$ cat src/rtl/bcd_calc_sequencer_if.sv
// Keypad / ALU / display bundle for the BCD calculator sequencer.
// master = sequencer side, slave = keypad + ALU + display side.
interface bcd_calc_sequencer_if #(
  parameter int DIGIT_NUM = 8
);
  logic                   key_valid;
  logic [4:0]             key_code;
  logic                   key_ready;
  logic [4*DIGIT_NUM-1:0] operand0;
  logic                   operand0_sign;
  logic [4*DIGIT_NUM-1:0] operand1;
  logic                   operand1_sign;
  logic [2:0]             operation;
  logic                   op_valid;
  logic [4*DIGIT_NUM-1:0] result;
  logic                   result_sign;
  logic                   flag_ov;
  logic [4*DIGIT_NUM-1:0] display;
  logic                   display_sign;
  logic                   error;

  modport master (
    input  key_valid, key_code, result, result_sign, flag_ov,
    output key_ready, operand0, operand0_sign, operand1, operand1_sign,
           operation, op_valid, display, display_sign, error
  );

  modport slave (
    output key_valid, key_code, result, result_sign, flag_ov,
    input  key_ready, operand0, operand0_sign, operand1, operand1_sign,
           operation, op_valid, display, display_sign, error
  );
endinterface

$ cat src/rtl/bcd_calc_sequencer.sv
// Keypad-driven operand/operator sequencer in front of a combinational BCD ALU.
// Optional macro CALC_BACKSPACE_EN enables key 18 (backspace) during operand entry.
module bcd_calc_sequencer #(
  parameter int DIGIT_NUM   = 8,
  parameter int ALU_LATENCY = 1
) (
  input  logic                 clk,
  input  logic                 rst_n,
  bcd_calc_sequencer_if.master bus
);
  localparam int W  = 4 * DIGIT_NUM;
  localparam int CW = $clog2(DIGIT_NUM + 1);

  typedef enum logic [2:0] {ENTER_A, OP_SEL, ENTER_B, EXEC, RESULT, ERROR} state_t;

  state_t        state_reg;
  logic [W-1:0]  op0_reg, op1_reg, res_reg, display_reg;
  logic          op0_sign_reg, op1_sign_reg, res_sign_reg, display_sign_reg, pend_sign_reg;
  logic [2:0]    operation_reg, next_op_reg;
  logic [CW-1:0] count_reg;
  logic [3:0]    lat_cnt_reg;
  logic          chain_reg, op_valid_reg, error_reg, key_ready_reg;

  logic          key_fire, is_digit, is_op, is_eq, is_clr, is_neg;
  logic [3:0]    key_digit;
  logic [2:0]    key_op;
  logic [W-1:0]  cur, cur_push, digit_only;
  logic          cur_sign, digit_ok, res_sign_eff;

  assign key_fire  = bus.key_valid && key_ready_reg;
  assign is_digit  = bus.key_code <= 5'd9;
  assign is_op     = (bus.key_code >= 5'd10) && (bus.key_code <= 5'd14);
  assign is_eq     = bus.key_code == 5'd15;
  assign is_clr    = bus.key_code == 5'd16;
  assign is_neg    = bus.key_code == 5'd17;
  assign key_digit = bus.key_code[3:0];
  assign key_op    = 3'(bus.key_code - 5'd10);

  // The entry being edited: operand1 in ENTER_B, operand0 otherwise.
  assign cur          = (state_reg == ENTER_B) ? op1_reg : op0_reg;
  assign cur_sign     = (state_reg == ENTER_B) ? op1_sign_reg : op0_sign_reg;
  assign cur_push     = {cur[W-5:0], key_digit};
  assign digit_only   = {{(W-4){1'b0}}, key_digit};
  assign digit_ok     = (count_reg != CW'(DIGIT_NUM)) && !((key_digit == 4'd0) && (cur == '0));
  assign res_sign_eff = bus.result_sign && (bus.result != '0);

`ifdef CALC_BACKSPACE_EN
  logic         is_bs;
  logic [W-1:0] cur_pop;
  assign is_bs   = bus.key_code == 5'd18;
  assign cur_pop = {4'h0, cur[W-1:4]};
`endif

  always_ff @(posedge clk or negedge rst_n) begin
    if (!rst_n) begin
      state_reg        <= ENTER_A;
      op0_reg          <= '0;
      op1_reg          <= '0;
      res_reg          <= '0;
      display_reg      <= '0;
      op0_sign_reg     <= 1'b0;
      op1_sign_reg     <= 1'b0;
      res_sign_reg     <= 1'b0;
      display_sign_reg <= 1'b0;
      pend_sign_reg    <= 1'b0;
      operation_reg    <= 3'd0;
      next_op_reg      <= 3'd0;
      count_reg        <= '0;
      lat_cnt_reg      <= 4'd0;
      chain_reg        <= 1'b0;
      op_valid_reg     <= 1'b0;
      error_reg        <= 1'b0;
      key_ready_reg    <= 1'b1;
    end else if (key_fire && is_clr) begin
      state_reg        <= ENTER_A;
      op0_reg          <= '0;
      op1_reg          <= '0;
      res_reg          <= '0;
      display_reg      <= '0;
      op0_sign_reg     <= 1'b0;
      op1_sign_reg     <= 1'b0;
      res_sign_reg     <= 1'b0;
      display_sign_reg <= 1'b0;
      pend_sign_reg    <= 1'b0;
      operation_reg    <= 3'd0;
      next_op_reg      <= 3'd0;
      count_reg        <= '0;
      lat_cnt_reg      <= 4'd0;
      chain_reg        <= 1'b0;
      op_valid_reg     <= 1'b0;
      error_reg        <= 1'b0;
      key_ready_reg    <= 1'b1;
    end else begin
      case (state_reg)
        ENTER_A, ENTER_B: if (key_fire) begin
          if (is_digit && digit_ok) begin
            if (state_reg == ENTER_A) op0_reg <= cur_push;
            else                      op1_reg <= cur_push;
            count_reg   <= count_reg + CW'(1);
            display_reg <= cur_push;
          end else if (is_neg && (cur != '0)) begin
            if (state_reg == ENTER_A) op0_sign_reg <= ~cur_sign;
            else                      op1_sign_reg <= ~cur_sign;
            display_sign_reg <= ~cur_sign;
          end else if (is_op && (state_reg == ENTER_A)) begin
            operation_reg <= key_op;
            pend_sign_reg <= 1'b0;
            state_reg     <= OP_SEL;
          end else if ((is_op || is_eq) && (state_reg == ENTER_B)) begin
            chain_reg     <= is_op;
            next_op_reg   <= key_op;
            op_valid_reg  <= 1'b1;
            key_ready_reg <= 1'b0;
            lat_cnt_reg   <= 4'(ALU_LATENCY);
            state_reg     <= EXEC;
          end
`ifdef CALC_BACKSPACE_EN
          else if (is_bs && (count_reg != '0)) begin
            if (state_reg == ENTER_A) op0_reg <= cur_pop;
            else                      op1_reg <= cur_pop;
            count_reg   <= count_reg - CW'(1);
            display_reg <= cur_pop;
            if (cur_pop == '0) begin
              if (state_reg == ENTER_A) op0_sign_reg <= 1'b0;
              else                      op1_sign_reg <= 1'b0;
              display_sign_reg <= 1'b0;
            end
          end
`endif
        end
        OP_SEL: if (key_fire) begin
          if (is_op) begin
            operation_reg <= key_op;
          end else if (is_digit) begin
            // First digit of B starts a fresh entry carrying any pre-typed sign.
            op1_reg          <= digit_only;
            op1_sign_reg     <= pend_sign_reg;
            count_reg        <= CW'(key_digit != 4'd0);
            display_reg      <= digit_only;
            display_sign_reg <= pend_sign_reg;
            state_reg        <= ENTER_B;
          end else if (is_neg) begin
            pend_sign_reg <= ~pend_sign_reg;
          end
        end
        EXEC: begin
          op_valid_reg <= 1'b0;
          if (lat_cnt_reg != 4'd0) begin
            lat_cnt_reg <= lat_cnt_reg - 4'd1;
          end else begin
            key_ready_reg <= 1'b1;
            if (bus.flag_ov) begin
              error_reg        <= 1'b1;
              display_reg      <= '0;
              display_sign_reg <= 1'b0;
              state_reg        <= ERROR;
            end else begin
              res_reg          <= bus.result;
              res_sign_reg     <= res_sign_eff;
              display_reg      <= bus.result;
              display_sign_reg <= res_sign_eff;
              if (chain_reg) begin
                op0_reg       <= bus.result;
                op0_sign_reg  <= res_sign_eff;
                operation_reg <= next_op_reg;
                pend_sign_reg <= 1'b0;
                state_reg     <= OP_SEL;
              end else begin
                state_reg <= RESULT;
              end
            end
          end
        end
        RESULT: if (key_fire) begin
          if (is_digit) begin
            op0_reg          <= digit_only;
            op0_sign_reg     <= 1'b0;
            op1_reg          <= '0;
            op1_sign_reg     <= 1'b0;
            operation_reg    <= 3'd0;
            count_reg        <= CW'(key_digit != 4'd0);
            display_reg      <= digit_only;
            display_sign_reg <= 1'b0;
            state_reg        <= ENTER_A;
          end else if (is_op) begin
            op0_reg       <= res_reg;
            op0_sign_reg  <= res_sign_reg;
            operation_reg <= key_op;
            pend_sign_reg <= 1'b0;
            state_reg     <= OP_SEL;
          end else if (is_neg && (res_reg != '0)) begin
            res_sign_reg     <= ~res_sign_reg;
            display_sign_reg <= ~res_sign_reg;
          end
        end
        ERROR:   ;
        default: state_reg <= ENTER_A;
      endcase
    end
  end

  assign bus.key_ready     = key_ready_reg;
  assign bus.operand0      = op0_reg;
  assign bus.operand0_sign = op0_sign_reg;
  assign bus.operand1      = op1_reg;
  assign bus.operand1_sign = op1_sign_reg;
  assign bus.operation     = operation_reg;
  assign bus.op_valid      = op_valid_reg;
  assign bus.display       = display_reg;
  assign bus.display_sign  = display_sign_reg;
  assign bus.error         = error_reg;
endmodule

$ cat src/flat_wrapper.sv
// flat-port wrapper written by rule: the top's interface ports become plain ports
module bcd_calc_sequencer_flat 
#(
  parameter int DIGIT_NUM   = 8,
  parameter int ALU_LATENCY = 1
)
  (clk, rst_n, bus_key_valid, bus_key_code, bus_result, bus_result_sign, bus_flag_ov, bus_key_ready, bus_operand0, bus_operand0_sign, bus_operand1, bus_operand1_sign, bus_operation, bus_op_valid, bus_display, bus_display_sign, bus_error);
  bcd_calc_sequencer_if #(.DIGIT_NUM(DIGIT_NUM)) bus_i ();
  input  logic clk;
  input  logic rst_n;
  input wire logic [$bits(bus_i.key_valid)-1:0] bus_key_valid;
  input wire logic [$bits(bus_i.key_code)-1:0] bus_key_code;
  input wire logic [$bits(bus_i.result)-1:0] bus_result;
  input wire logic [$bits(bus_i.result_sign)-1:0] bus_result_sign;
  input wire logic [$bits(bus_i.flag_ov)-1:0] bus_flag_ov;
  output wire logic [$bits(bus_i.key_ready)-1:0] bus_key_ready;
  output wire logic [$bits(bus_i.operand0)-1:0] bus_operand0;
  output wire logic [$bits(bus_i.operand0_sign)-1:0] bus_operand0_sign;
  output wire logic [$bits(bus_i.operand1)-1:0] bus_operand1;
  output wire logic [$bits(bus_i.operand1_sign)-1:0] bus_operand1_sign;
  output wire logic [$bits(bus_i.operation)-1:0] bus_operation;
  output wire logic [$bits(bus_i.op_valid)-1:0] bus_op_valid;
  output wire logic [$bits(bus_i.display)-1:0] bus_display;
  output wire logic [$bits(bus_i.display_sign)-1:0] bus_display_sign;
  output wire logic [$bits(bus_i.error)-1:0] bus_error;
  assign bus_i.key_valid = bus_key_valid;
  assign bus_i.key_code = bus_key_code;
  assign bus_i.result = bus_result;
  assign bus_i.result_sign = bus_result_sign;
  assign bus_i.flag_ov = bus_flag_ov;
  assign bus_key_ready = bus_i.key_ready;
  assign bus_operand0 = bus_i.operand0;
  assign bus_operand0_sign = bus_i.operand0_sign;
  assign bus_operand1 = bus_i.operand1;
  assign bus_operand1_sign = bus_i.operand1_sign;
  assign bus_operation = bus_i.operation;
  assign bus_op_valid = bus_i.op_valid;
  assign bus_display = bus_i.display;
  assign bus_display_sign = bus_i.display_sign;
  assign bus_error = bus_i.error;
  bcd_calc_sequencer #(.DIGIT_NUM(DIGIT_NUM), .ALU_LATENCY(ALU_LATENCY)) u_core (.clk(clk), .rst_n(rst_n), .bus(bus_i));
endmodule
$ cat config.mk
export PLATFORM = ihp-sg13g2
export DESIGN_NAME = bcd_calc_sequencer_flat
export DESIGN_NICKNAME = d
export VERILOG_FILES = /design/src/rtl/bcd_calc_sequencer_if.sv /design/src/rtl/bcd_calc_sequencer.sv /design/src/flat_wrapper.sv
export SDC_FILE = /design/constraint.sdc
export NUM_CORES = 1
export LEC_CHECK = 0
export ABC_CLOCK_PERIOD_IN_PS = 1800
export BUFFER_PORTS_ARGS = -buffer_cell sg13g2_buf_4
export CORE_MARGIN = 24
export CORE_UTILIZATION = 38
export CTS_CLUSTER_DIAMETER = 40
export DETAILED_ROUTE_END_ITERATION = 10
export SLEW_MARGIN = 25
export SYNTH_ARGS = -nofsm -noshare
export SYNTH_HDL_FRONTEND = slang
export SYNTH_SLANG_ARGS = --single-unit
$ cat constraint.sdc
create_clock -name clk -period 1.8 [get_ports clk]
set_input_delay 0.27 -clock clk [delete_from_list [all_inputs] [get_ports clk]]
set_output_delay 0.27 -clock clk [all_outputs]
set_load 0.005 [all_outputs]
Yosys cells after proc, flatten, opt, wreduce, memory -nomap -nowiden

Cells that the tools add are included.

Register bits: 154
Bits of input ports: 42
Output and inout bits: 105
Word-level logic and storage cells: 291

Muxes and demuxes: 171
$lt $le $gt $ge: 3
Reduce and logical (&&, ||, !) cells: 49
Equal/unequal tests: 44
Bitwise operators: 3
$add $sub $neg: 3

Operators by type and width:

| kind                 | count |
|---|---|
| $mux W32             | 33 |
| $pmux W32 S3         | 2 |
| $pmux W32 S4         | 1 |
| $mux W3              | 34 |
| $reduce_bool A32 Y1  | 3 |
| $mux W1              | 76 |
| $mux W4              | 14 |
| $ne A3 B1 Y1 const B | 15 |
| $logic_not A32 Y1    | 1 |
| $reduce_and A10 Y1   | 3 |
| $reduce_and A7 Y1    | 4 |
| $reduce_and A11 Y1   | 2 |
| $ne A3 B2 Y1 const B | 6 |
| $reduce_and A6 Y1    | 3 |
| $reduce_and A9 Y1    | 2 |
| $reduce_bool A4 Y1   | 4 |
| $pmux W3 S5          | 1 |
| $reduce_and A15 Y1   | 1 |
| $ne A2 B1 Y1 const B | 6 |
| $ne A3 B3 Y1 const B | 4 |
| $ne A4 B1 Y1 const B | 3 |
| $pmux W3 S4          | 1 |
| $pmux W4 S3          | 1 |
| $logic_and A1 B1 Y1  | 11 |
| other kinds (26)     | 42 |

Longest topological paths before layout

Gate-level depths: netlist of the first run.

Depth in word-level cells: 11
Gate-level depth with buffers: 13
Depth with buffers taken out: 7

Worst setup path after synthesis of the first run

No wires, ideal clock.

Path type: input -> register
Start point: input port bus_key_code[3]
End point: register u_core.display_reg[10], in the netlist u_core.bus.display[10]
Arrival time: 1.537 ns
Cell stages on the path: 12
Setup slack: 0.145 ns
Cells stage by stage: buf_2 > nor4_2 > and3_1 > buf_1 > or3_1 > o21ai_1 > a21o_1 > buf_2 > or2_2 > buf_8 > buf_16 > mux2_1

Longest elaborated chain between the ends: 7

RTL lines:

| what                                                 | line                      | RTL |
|---|---|---|
| start, declared                                      | flat_wrapper.sv:12        | `input wire logic [$bits(bus_i.key_code)-1:0] bus_key_code;` |
| branches (longest 7 deep; another with $le A5 B4 Y1) | --                        |  |
| end signal, assigned                                 | bcd_calc_sequencer.sv:100 | `display_reg <= cur_push;` |
| end signal, assigned                                 | bcd_calc_sequencer.sv:139 | `display_reg <= digit_only;` |
| end signal, assigned                                 | bcd_calc_sequencer.sv:160 | `display_reg <= bus.result;` |
| end, declared                                        | bcd_calc_sequencer.sv:17  | `logic [W-1:0] op0_reg, op1_reg, res_reg, display_reg;` |

Several ways; the timed one is not identified. The select of a mux whose other input is x is not followed.
A chain may end at the register's enable or synchronous reset.

Worst setup path after layout of the first run

Start point: register u_core.op0_reg[16], in the netlist u_core.bus.operand0[16]
End point: register u_core.op0_reg[7], in the netlist u_core.bus.operand0[7]

Longest elaborated chain between the ends: 8

RTL lines:

| what                        | line                      | RTL |
|---|---|---|
| start, declared             | bcd_calc_sequencer.sv:17  |  |
| start signal, assigned      | bcd_calc_sequencer.sv:97  | `if (state_reg == ENTER_A) op0_reg <= cur_push;` |
| start signal, assigned      | bcd_calc_sequencer.sv:163 | `op0_reg <= bus.result;` |
| start signal, assigned      | bcd_calc_sequencer.sv:176 | `op0_reg <= digit_only;` |
| $mux W32                    | bcd_calc_sequencer.sv:40  | `assign cur = (state_reg == ENTER_B) ? op1_reg : op0_reg;` |
| $logic_not A32 Y1           | bcd_calc_sequencer.sv:44  | `assign digit_ok = (count_reg != CW'(DIGIT_NUM)) && !((key_digit == 4'd0) && (cur == '0));` |
| $logic_and A1 B1 Y1         | bcd_calc_sequencer.sv:44  |  |
| $logic_not A1 Y1            | bcd_calc_sequencer.sv:44  |  |
| $logic_and A1 B1 Y1         | bcd_calc_sequencer.sv:44  |  |
| $logic_and A1 B1 Y1         | bcd_calc_sequencer.sv:96  | `if (is_digit && digit_ok) begin` |
| $ne A3 B1 Y1 (no line)      | --                        |  |
| $reduce_and A9 Y1 (no line) | --                        |  |

Every way passes these cells.

==> impl_metrics.ini, run 1 <==
[status]
status = complete, but fails checks
failed_checks = fanout limit

[logic_synthesis]
postSynthNetCount = 1101
syn_area_um2 = 16700
cell_type_contributing_the_most_total_cell_area_after_synthesis = sg13g2_dfrbpq_1
ys_warn_count = 1
post_synth_main_area_contributors = sg13g2_dfrbpq_1 45%, sg13g2_mux2_1 12%, sg13g2_a21oi_1 7.3%
syn_inst = 1059
synth_seq_area_share = 0.453
yosys_most_used_dff = sg13g2_dfrbpq_1
synth_top_area_share = 0.453
synth.lib_cells_used.distinct = 35
synth.most_common_cell = sg13g2_dfrbpq_1
ys_ff_latch = 154
avgSynthCellArea_um2 = 15.7
yosys-top-cells-count = 154 x sg13g2_dfrbpq_1, 137 x sg13g2_nand2_1, 134 x sg13g2_a21oi_1, 106 x sg13g2_mux2_1, 88 x sg13g2_o21ai_1

[drt]
dr_wl_metal4_um = 2790
metal3_wirelength_um = 24500
drt_iter0_drc = 677
antenna_violating_nets_post_route = 0
wl_metal2_um = 24000
dr_total_vias = 9288
detailedRoute.firstPassIterationCount = 5
routed_via_density = 6.61
detail_route.drc_violations = 0
routedWlPerCell_um = 36.7
routed_wirelength_um = 51600

[global_route]
wire_length_of_the_first_global_routing_pass_um = 74300
grt_max_degree = 17
gr-total-overflow = 0
grt_antenna_before_repair = 0
global_route.usage.total = 0.102
grt_pass1_vias = 9581

[floorplan]
dieArea_um2 = 66200
tapcell.inserted = 0
rows = 54
die_x_um = 257
design.core.area_um2 = 42700
floorplan.initialDensity = 0.390
die-height_um = 257
top_level_ports = 147

[timing]
fanout_violations = 1
rsz_0062_raised_after_global_routing = yes
final_min_period_ns = 1.78
worst-slew-pin-transition_ns = 0.285
setup_viol = 0
slew-limit-headroom = 0.886
finClkSkew_ns = 0.00830
min_period_over_period = 0.988
final.setup.tns_ns = 0
hold_violations = 0
fmaxAchievable_ghz = 0.562
timing_max_transition_violations_final = 0

[critical_path]
crit_start = u_core.bus.operand0[16]$_DFFE_PN0P_
reg2reg_depth = 10
worstSetupStartpointType = register
timing.critical_path.fanout_max = 8
worst_setup_path_endpoint = u_core.bus.operand0[7]$_DFFE_PN0P_
r2r-end = u_core.bus.operand0[7]$_DFFE_PN0P_
worst_r2r_startpoint = u_core.bus.operand0[16]$_DFFE_PN0P_
worstSetupEndpointType = register
cp_data_arrival_time_ns = 2.03
path_class = reg2reg
worst-r2r-setup-slack_ns = 0.02
worst-endpoint-required_ns = 2.05

[clock_network]
htreeDepth = 5
cts_tree = built
cts.path.max_buffers = 3
cts-hold-fix-buffers = 0
clock_latency_ns = 0.37
cts.reportedPaths.clkPinSlew_ns = 0.03
clkSinkCount = 154
root_buffer = sg13g2_buf_8
number_of_clock_buffers_inserted_by_tritoncts = 49

[power_and_ir_drop]
power.density_nw_per_um2 = 863
leakage_nw = 1460
maximum_vdd_ir_drop_v = 0.0194

[cells_and_area]
final_net_count = 1443
proportion_of_layout_cells_with_a_drive_suffix_above_1 = 0.191
finalNonFillerCells = 1405
layout-area-overhead-vs-synth_pct = 31.2
num_antenna_cells = 0

[place]
place.detailed.hpwl_um = 42000
dpl.cell_count = 1345
finalWeightedCongestion = 0.537
port-buffer-count = 146

[flow_run]
cap_viol_max_count = 0

[min_path]
worst_hold_path_type = in2reg
-- worst max-delay path, stage by stage (launching register included) --
cell	delay (ns)
sg13g2_dfrbpq_1	0.18
sg13g2_nor4_1	0.22
sg13g2_and4_1	0.20
sg13g2_nand4_1	0.15
sg13g2_a221oi_1	0.23
sg13g2_buf_2	0.15
sg13g2_o21ai_1	0.11
sg13g2_nand2_2	0.06
sg13g2_buf_8	0.11
sg13g2_buf_16	0.09
sg13g2_mux2_1	0.16
-- what timing repair did --
| action | in CTS | in global routing |
|---|---|---|
| pin swaps | 2 | 5 |
| hold endpoints to repair | 0 | 0 |
| gates resized for setup | 2 | 25 |
| endpoints found under the setup margin | 28 | 111 |
| setup buffers | 1 | 4 |
-- per-stage QoR --
stage	utilization	cell area, µm²	setup WS, ns	total power (W)	hold WS, ns
6_report	0.512	21900	0.0218	0.0189	0.0760
5_1_grt	0.512	21900	-0.0560	0.0197	0.0453
4_1_cts	0.504	21500	0.00786	0.0185	0.0502
3_5_place_dp	0.468	20000	-0.0197	0.0146	0.272
3_3_place_gp	0.468	20000	-0.0161	0.0145	0.274
2_1_floorplan	-	16700	0.145	0.0111	0.255
-- kinds of logic (layout without fill, tap and decap cells) --
kind of cell | count (synthesis) | after routing | synth area share
AOI/OAI and AO/OA | 293 | 293 | 0.172
and+or+nand+nor | 377 | 377 | 0.191
buffers and inverters | 128 | 474 | 0.0680
DFF | 154 | 154 | 0.453
xor gates and xnor gates | 1 | 1 | 0.000872
muxes | 106 | 106 | 0.115
-- cell usage in the layout, fill, tap and decap left out, types with 7 or more instances in the layout --
master	synthesis	routed
sg13g2_nand3_1	11	11
sg13g2_buf_2	17	28
sg13g2_mux2_1	106	106
sg13g2_dfrbpq_1	154	154
sg13g2_buf_16	3	25
sg13g2_buf_8	6	49
sg13g2_nor2b_1	20	19
sg13g2_a221oi_1	10	10
sg13g2_nand4_1	10	10
sg13g2_or2_1	7	7
sg13g2_nor2_1	75	73
sg13g2_nand2_1	137	136
sg13g2_nor4_1	31	26
sg13g2_buf_4	3	150
sg13g2_a21o_1	21	21
sg13g2_inv_1	34	40
sg13g2_and2_1	11	11
sg13g2_nand2b_1	30	30
sg13g2_o21ai_1	88	88
sg13g2_buf_1	65	182
sg13g2_nor3_1	28	28
sg13g2_a22oi_1	40	40
sg13g2_a21oi_1	134	134
-- area by class of cell --
| class | instances | area, µm² |
|---|---|---|
| Timing Repair Buffer | 385 | 4540 |
| Clock buffer | 49 | 1500 |
| Multi-Input combinational cell | 777 | 8050 |
| Sequential cell | 154 | 7540 |
| Fill cell | 2453 | 20900 |
| Clock inverter | 6 | 32.7 |
| Inverter | 34 | 185 |
-- worst min path at each step --
stage | start | end | cells past startpoint
floorplan | u_core.lat_cnt_reg[3]$_DFFE_PN0P_ | u_core.lat_cnt_reg[3]$_DFFE_PN0P_ | 2
global placement | u_core.lat_cnt_reg[3]$_DFFE_PN0P_ | u_core.lat_cnt_reg[3]$_DFFE_PN0P_ | 2
detailed placement | u_core.lat_cnt_reg[3]$_DFFE_PN0P_ | u_core.lat_cnt_reg[3]$_DFFE_PN0P_ | 2
CTS | bus_result[13] | u_core.res_reg[13]$_DFFE_PN0P_ | 3
global route | bus_result[13] | u_core.res_reg[13]$_DFFE_PN0P_ | 3
finish | bus_result[13] | u_core.res_reg[13]$_DFFE_PN0P_ | 3
-- routing by layer --
layer,global-route usage,share of wire,up-vias
Metal1,-,-,4531
Metal2,0.231,0.47,4366
Metal3,0.174,0.48,381
Metal4,0.00592,0.054,10
Metal5,0.00131,0.0040,-
-- power breakdown --
| group | switching (W) | total, W | internal [W] |
|---|---|---|---|
| clock network | 0.00122 | 0.00387 | 0.00264 |
| logic | 0.00425 | 0.00798 | 0.00373 |
| registers | 0.000614 | 0.00701 | 0.00640 |
| total | 0.00609 | 0.0189 | 0.0128 |
Power figures use the tool's default switching activity.
==> inputs of run 2 (changes only) <==
--- a/config.mk
+++ b/config.mk
@@ -9,8 +9,8 @@
 export BUFFER_PORTS_ARGS = -buffer_cell sg13g2_buf_4
 export CORE_MARGIN = 24
 export CORE_UTILIZATION = 38
-export CTS_CLUSTER_DIAMETER = 40
 export DETAILED_ROUTE_END_ITERATION = 10
+export RECOVER_POWER = 25
 export SLEW_MARGIN = 25
 export SYNTH_ARGS = -nofsm -noshare
 export SYNTH_HDL_FRONTEND = slang
==> impl_metrics.ini, run 2 (synthesis results as in run 1) <==
[status]
status = complete, but fails checks
failed_checks = fanout limit

[power_and_ir_drop]
power.density_nw_per_um2 = 863
power_w = 0.0188
maximum_vdd_ir_drop_v = 0.0195
leakage_nw = 1460

[critical_path]
worst-endpoint-required_ns = 2.05
critical_path_cell_by_cell = nor4_1 > and4_1 > nand4_1 > a221oi_1 > buf_2 > o21ai_1 > nand2_2 > buf_8 > buf_16 > mux2_1
r2r-end = u_core.bus.operand0[7]$_DFFE_PN0P_
worstSetupEndpointType = register
worst-path-buf-inv = 3
reg2reg_depth = 10
worst-r2r-setup-slack_ns = 0.02
critical-path-max-stage-delay_ns = 0.23
critPathTopFamily = simple AND/OR/NAND/NOR gates
worst_r2r_startpoint = u_core.bus.operand0[16]$_DFFE_PN0P_
worstSetupStartpointType = register
cp_data_arrival_time_ns = 2.03
timing.critical_path.fanout_max = 8
timing.critical_path.slowest_stage_cell = sg13g2_a221oi_1
path_class = reg2reg
path_depth = 10

[drt]
wl_metal2_um = 23700
metal3_wirelength_um = 24500
drt_iter0_drc = 681
topRoutingLayerUsed = Metal5
dr_wl_metal4_um = 3110
detailedRoute.firstPassIterationCount = 6
antenna_violating_nets_post_route = 0
routed_wirelength_um = 51600
routed_via_density = 6.64
detail_route.drc_violations = 0
routedWlPerCell_um = 36.7
dr_total_vias = 9331

[timing]
setup_viol = 0
min_period_over_period = 0.989
fanout_violations = 1
rsz_0062_raised_after_global_routing = yes
timing_max_transition_violations_final = 0
hold_violations = 0
slew-limit-headroom = 0.889
finClkSkew_ns = 0.00785
fmaxAchievable_ghz = 0.561
final_min_period_ns = 1.78
worst-slew-pin-transition_ns = 0.279

[place]
place.detailed.hpwl_um = 42000
finalWeightedCongestion = 0.537
port-buffer-count = 146
dpl.cell_count = 1345

[global_route]
gr-total-overflow = 0
wire_length_of_the_first_global_routing_pass_um = 74300
global_route.usage.total = 0.102
grt_max_degree = 17
grt_pass1_vias = 9581
grt_antenna_before_repair = 0

[cells_and_area]
layout-area-overhead-vs-synth_pct = 31.1
num_antenna_cells = 0
finalNonFillerCells = 1405
layout_commonest_cell = sg13g2_buf_1
layout.cells.most_common_list = 187 x sg13g2_buf_1, 154 x sg13g2_dfrbpq_1, 148 x sg13g2_buf_4
proportion_of_layout_cells_with_a_drive_suffix_above_1 = 0.187
final_net_count = 1443

[min_path]
hp-start = bus_result[13]
hold_path_end = u_core.res_reg[13]$_DFFE_PN0P_
worst_hold_path_type = in2reg
hold_path_depth = 3

[floorplan]
rows = 54
floorplan.initialDensity = 0.390
top_level_ports = 147
die_x_um = 257
tapcell.inserted = 0
dieArea_um2 = 66200
design.core.area_um2 = 42700
die-height_um = 257

[clock_network]
cts.path.max_buffers = 3
root_buffer = sg13g2_buf_8
number_of_clock_buffers_inserted_by_tritoncts = 49
htreeDepth = 5
cts.reportedPaths.clkPinSlew_ns = 0.03
clkSinkCount = 154
clock_latency_ns = 0.37
cts_tree = built
cts-hold-fix-buffers = 0

[flow_run]
cap_viol_max_count = 0
[run 2: cell count changes in the layout (fill, tap and decap cells not counted)]
| cell | delta |
|---|---|
| sg13g2_buf_1 | +5 |
| sg13g2_buf_2 | -3 |
| sg13g2_buf_4 | -2 |
[run 2: worst max-delay path by stage]
| stage | from | endpoint | slack (ns) |
|---|---|---|---|
| 4_1_cts | u_core.bus.operand1[1]$_DFFE_PN0P_ | u_core.bus.operand0[7]$_DFFE_PN0P_ | 0.008 |
| 6_report | u_core.bus.operand0[16]$_DFFE_PN0P_ | u_core.bus.operand0[7]$_DFFE_PN0P_ | 0.02 |
| 2_1_floorplan | bus_key_code[3] | u_core.bus.display[10]$_DFFE_PN0P_ | 0.14 |
| 3_5_place_dp | u_core.bus.operand1[6]$_DFFE_PN0P_ | u_core.bus.operand0[0]$_DFFE_PN0P_ | -0.02 |
| 3_3_place_gp | u_core.bus.operand1[6]$_DFFE_PN0P_ | u_core.bus.operand0[0]$_DFFE_PN0P_ | -0.02 |
| 5_1_grt | u_core.bus.operand1[2]$_DFFE_PN0P_ | u_core.bus.display[20]$_DFFE_PN0P_ | -0.06 |
[run 2: timing repair]
item / CTS / global route
pin swaps: 2 / 5
endpoints found under the setup margin: 28 / 111
resized for setup: 2 / 25
cloned: 0 / 0
setup buffers: 1 / 4
[run 2: final cells by class]
type | instances | area [µm²]
multi-input cells | 777 | 8050
repair buffers | 385 | 4520
clock inverters | 6 | 32.7
fillers | 2455 | 20900
clock buffers | 49 | 1500
inverters | 34 | 185
flip-flops and latches | 154 | 7540
[run 2: layer usage]
metal | global-route usage | vias to the layer above
Metal5 | 0.00131 | -
Metal2 | 0.231 | 4352
Metal4 | 0.00592 | 18
Metal1 | - | 4535
Metal3 | 0.174 | 426
[run 2: power breakdown]
part	total (W)	switching, W	internal (W)
combinational	0.00796	0.00423	0.00372
clock	0.00387	0.00122	0.00264
sequential	0.00701	0.000614	0.00640
[run 2: worst register-to-register path, delay by kind of cell, from the launching register on]
| family | cells | stage delay (ns) |
|---|---|---|
| DFF | 1 | 0.18 |
| AOI/OAI and AO/OA | 2 | 0.34 |
| muxes | 1 | 0.16 |
| buffers and inverters | 3 | 0.36 |
| and+or+nand+nor | 4 | 0.63 |
[run 2: per-stage QoR]
stage | cell area (µm²) | utilization | setup slack [ns] | setup TNS [ns] | hold slack (ns)
after floorplan | 16700 | - | 0.145 | 0 | 0.255
after global placement | 20000 | 0.468 | -0.0161 | -0.158 | 0.274
after detailed placement | 20000 | 0.468 | -0.0197 | -0.128 | 0.272
after CTS | 21500 | 0.504 | 0.00786 | 0 | 0.0502
after global routing | 21800 | 0.511 | -0.0560 | -1.83 | 0.0453
final | 21800 | 0.511 | 0.0189 | 0 | 0.0807
==> inputs of run 3 (changes only) <==
--- a/config.mk
+++ b/config.mk
@@ -7,10 +7,11 @@
 export LEC_CHECK = 0
 export ABC_CLOCK_PERIOD_IN_PS = 1800
 export BUFFER_PORTS_ARGS = -buffer_cell sg13g2_buf_4
-export CORE_MARGIN = 24
+export CORE_MARGIN = 20
 export CORE_UTILIZATION = 38
 export DETAILED_ROUTE_END_ITERATION = 10
 export RECOVER_POWER = 25
+export REMOVE_ABC_BUFFERS = 1
 export SLEW_MARGIN = 25
 export SYNTH_ARGS = -nofsm -noshare
 export SYNTH_HDL_FRONTEND = slang
==> impl_metrics.ini, run 3 (synthesis results as in run 1) <==
[drt]
dr_total_vias = 9698
antenna_violating_nets_post_route = 0
routedWlPerCell_um = 36.7
drt_iter0_drc = 800
dr_wl_metal4_um = 3390
wl_metal2_um = 25000
metal3_wirelength_um = 24000
detail_route.drc_violations = 0
topRoutingLayerUsed = Metal5
routed_via_density = 6.78
routed_wirelength_um = 52500
detailedRoute.firstPassIterationCount = 5

[power_and_ir_drop]
clock_group_share_of_total_power = 0.205
combinationalPowerShare = 0.424
power.sequential.fraction = 0.371
switchingPower_w = 0.00600
power.density_nw_per_um2 = 855
power.switching_fraction = 0.317
leakage_nw = 1440
maximum_vdd_ir_drop_v = 0.0128
internal_power_w = 0.0129
power_w = 0.0189

[clock_network]
cts_tree = built
htreeDepth = 5
number_of_clock_buffers_inserted_by_tritoncts = 49
root_buffer = sg13g2_buf_8
cts.reportedPaths.clkPinSlew_ns = 0.03
cts.path.max_buffers = 3
clock_latency_ns = 0.38
clkSinkCount = 154

[cells_and_area]
final_util = 0.520
layout-area-overhead-vs-synth_pct = 33.1
proportion_of_layout_cells_with_a_drive_suffix_above_1 = 0.191
filler_cell_count = 2426
final_net_count = 1468
num_antenna_cells = 0
layout.cells.most_common_list = 206 x sg13g2_buf_1, 156 x sg13g2_buf_4, 153 x sg13g2_dfrbpq_1
layout_commonest_cell = sg13g2_buf_1

[timing]
final_min_period_ns = 1.80
fmaxAchievable_ghz = 0.556
setup_viol = 0
final_worst_path_setup_slack_ns = 0.00270
hold_violations = 0
finClkSkew_ns = 0.00799
min_period_over_period = 0.999
rsz_0062_raised_after_global_routing = yes
final.setup.tns_ns = 0
hold-worst-slack_ns = 0.0803
slew-limit-headroom = 0.867
fanout_violations = 1
timing_max_transition_violations_final = 0
worst-slew-pin-transition_ns = 0.333

[place]
port-buffer-count = 146
place.detailed.hpwl_um = 42000
pre_cts_ws_ns = -0.0142
finalWeightedCongestion = 0.538

[floorplan]
design.core.area_um2 = 42600
tapcell.inserted = 0
die_x_um = 249
die-height_um = 249
dieArea_um2 = 62200
rows = 54
top_level_ports = 147
floorplan.initialDensity = 0.391

[global_route]
grt_max_degree = 17
global_route.usage.total = 0.110
grt_antenna_before_repair = 0
grt_pass1_vias = 9642
wire_length_of_the_first_global_routing_pass_um = 75900
gr-total-overflow = 0

[critical_path]
path_class = reg2reg
timing.critical_path.fanout_max = 8
worst_r2r_startpoint = u_core.bus.operand0[12]$_DFFE_PN0P_
cp_data_arrival_time_ns = 2.05
worst-endpoint-required_ns = 2.05
worstSetupEndpointType = register
worst-r2r-setup-slack_ns = 0.003
r2r-end = u_core.bus.operand0[27]$_DFFE_PN0P_
reg2reg_depth = 10
worstSetupStartpointType = register

[flow_run]
cap_viol_max_count = 0

[min_path]
hp-start = bus_result[21]
hold_path_end = u_core.res_reg[21]$_DFFE_PN0P_
worst_hold_path_type = in2reg
hold_path_depth = 3

[status]
status = complete, but fails checks
failed_checks = fanout limit
-- run 3: layout make-up --
type                            instances  area (µm²)  share of cell area
Multi-Input combinational cell        777        8080               0.365
Sequential cell                       154        7550               0.340
Timing Repair Buffer                  410        4810               0.217
Clock buffer                           49        1500              0.0679
Inverter                               34         185             0.00835
Clock inverter                          6        32.7             0.00147
-- run 3: per-layer routing --
metal,GRT usage,vias to the layer above
Metal3,0.180,477
Metal2,0.264,4626
Metal5,0,-
Metal4,0.00472,10
Metal1,-,4585
-- run 3: worst max-delay path by stage --
stage	startpoint	endpoint	slack, ns
final	u_core.bus.operand0[12]$_DFFE_PN0P_	u_core.bus.operand0[27]$_DFFE_PN0P_	0.003
after global routing	u_core.bus.operand1[6]$_DFFE_PN0P_	u_core.bus.operand0[26]$_DFFE_PN0P_	-0.09
after CTS	u_core.bus.operand0[16]$_DFFE_PN0P_	u_core.bus.operand1[0]$_DFFE_PN0P_	0.03
after detailed placement	u_core.bus.operand0[2]$_DFFE_PN0P_	u_core.bus.operand1[0]$_DFFE_PN0P_	-0.01
after global placement	u_core.bus.operand0[2]$_DFFE_PN0P_	u_core.bus.operand1[4]$_DFFE_PN0P_	0.01
after floorplan	u_core.state_reg[0]$_DFFE_PN0P_	u_core.bus.display[3]$_DFFE_PN0P_	-1.08
-- run 3: power by group through the flow --
stage                     sequential [W]  combinational (W)  clock (W)
final                            0.00703            0.00803    0.00389
after global placement           0.00701            0.00730          0
after CTS                        0.00701            0.00744    0.00389
after detailed placement         0.00703            0.00738          0
after global routing             0.00713            0.00865    0.00406
after floorplan                  0.00703            0.00363          0
-- run 3: per-stage QoR --
| stage | instances | cell area [µm²] |
|---|---|---|
| floorplan | 965 | 15700 |
| global placement | 1359 | 20000 |
| detailed placement | 1359 | 20000 |
| CTS | 1414 | 21600 |
| global route | 1430 | 22200 |
| finish | 1430 | 22200 |
-- run 3: timing repair --
item / in CTS / in global routing
setup buffers: 0 / 16
hold buffers: 0 / 0
pin swaps: 2 / 13
resized for setup: 4 / 46
endpoints found under the setup margin: 14 / 87
hold endpoints to repair: 0 / 0
-- run 3: worst max-delay path, stage by stage, from the launching register on --
cell	delay (ns)
sg13g2_dfrbpq_2	0.19
sg13g2_nor4_2	0.18
sg13g2_and4_1	0.25
sg13g2_nand4_1	0.14
sg13g2_a221oi_1	0.22
sg13g2_buf_2	0.14
sg13g2_o21ai_1	0.11
sg13g2_nand2_2	0.09
sg13g2_buf_8	0.10
sg13g2_buf_16	0.08
sg13g2_mux2_1	0.16
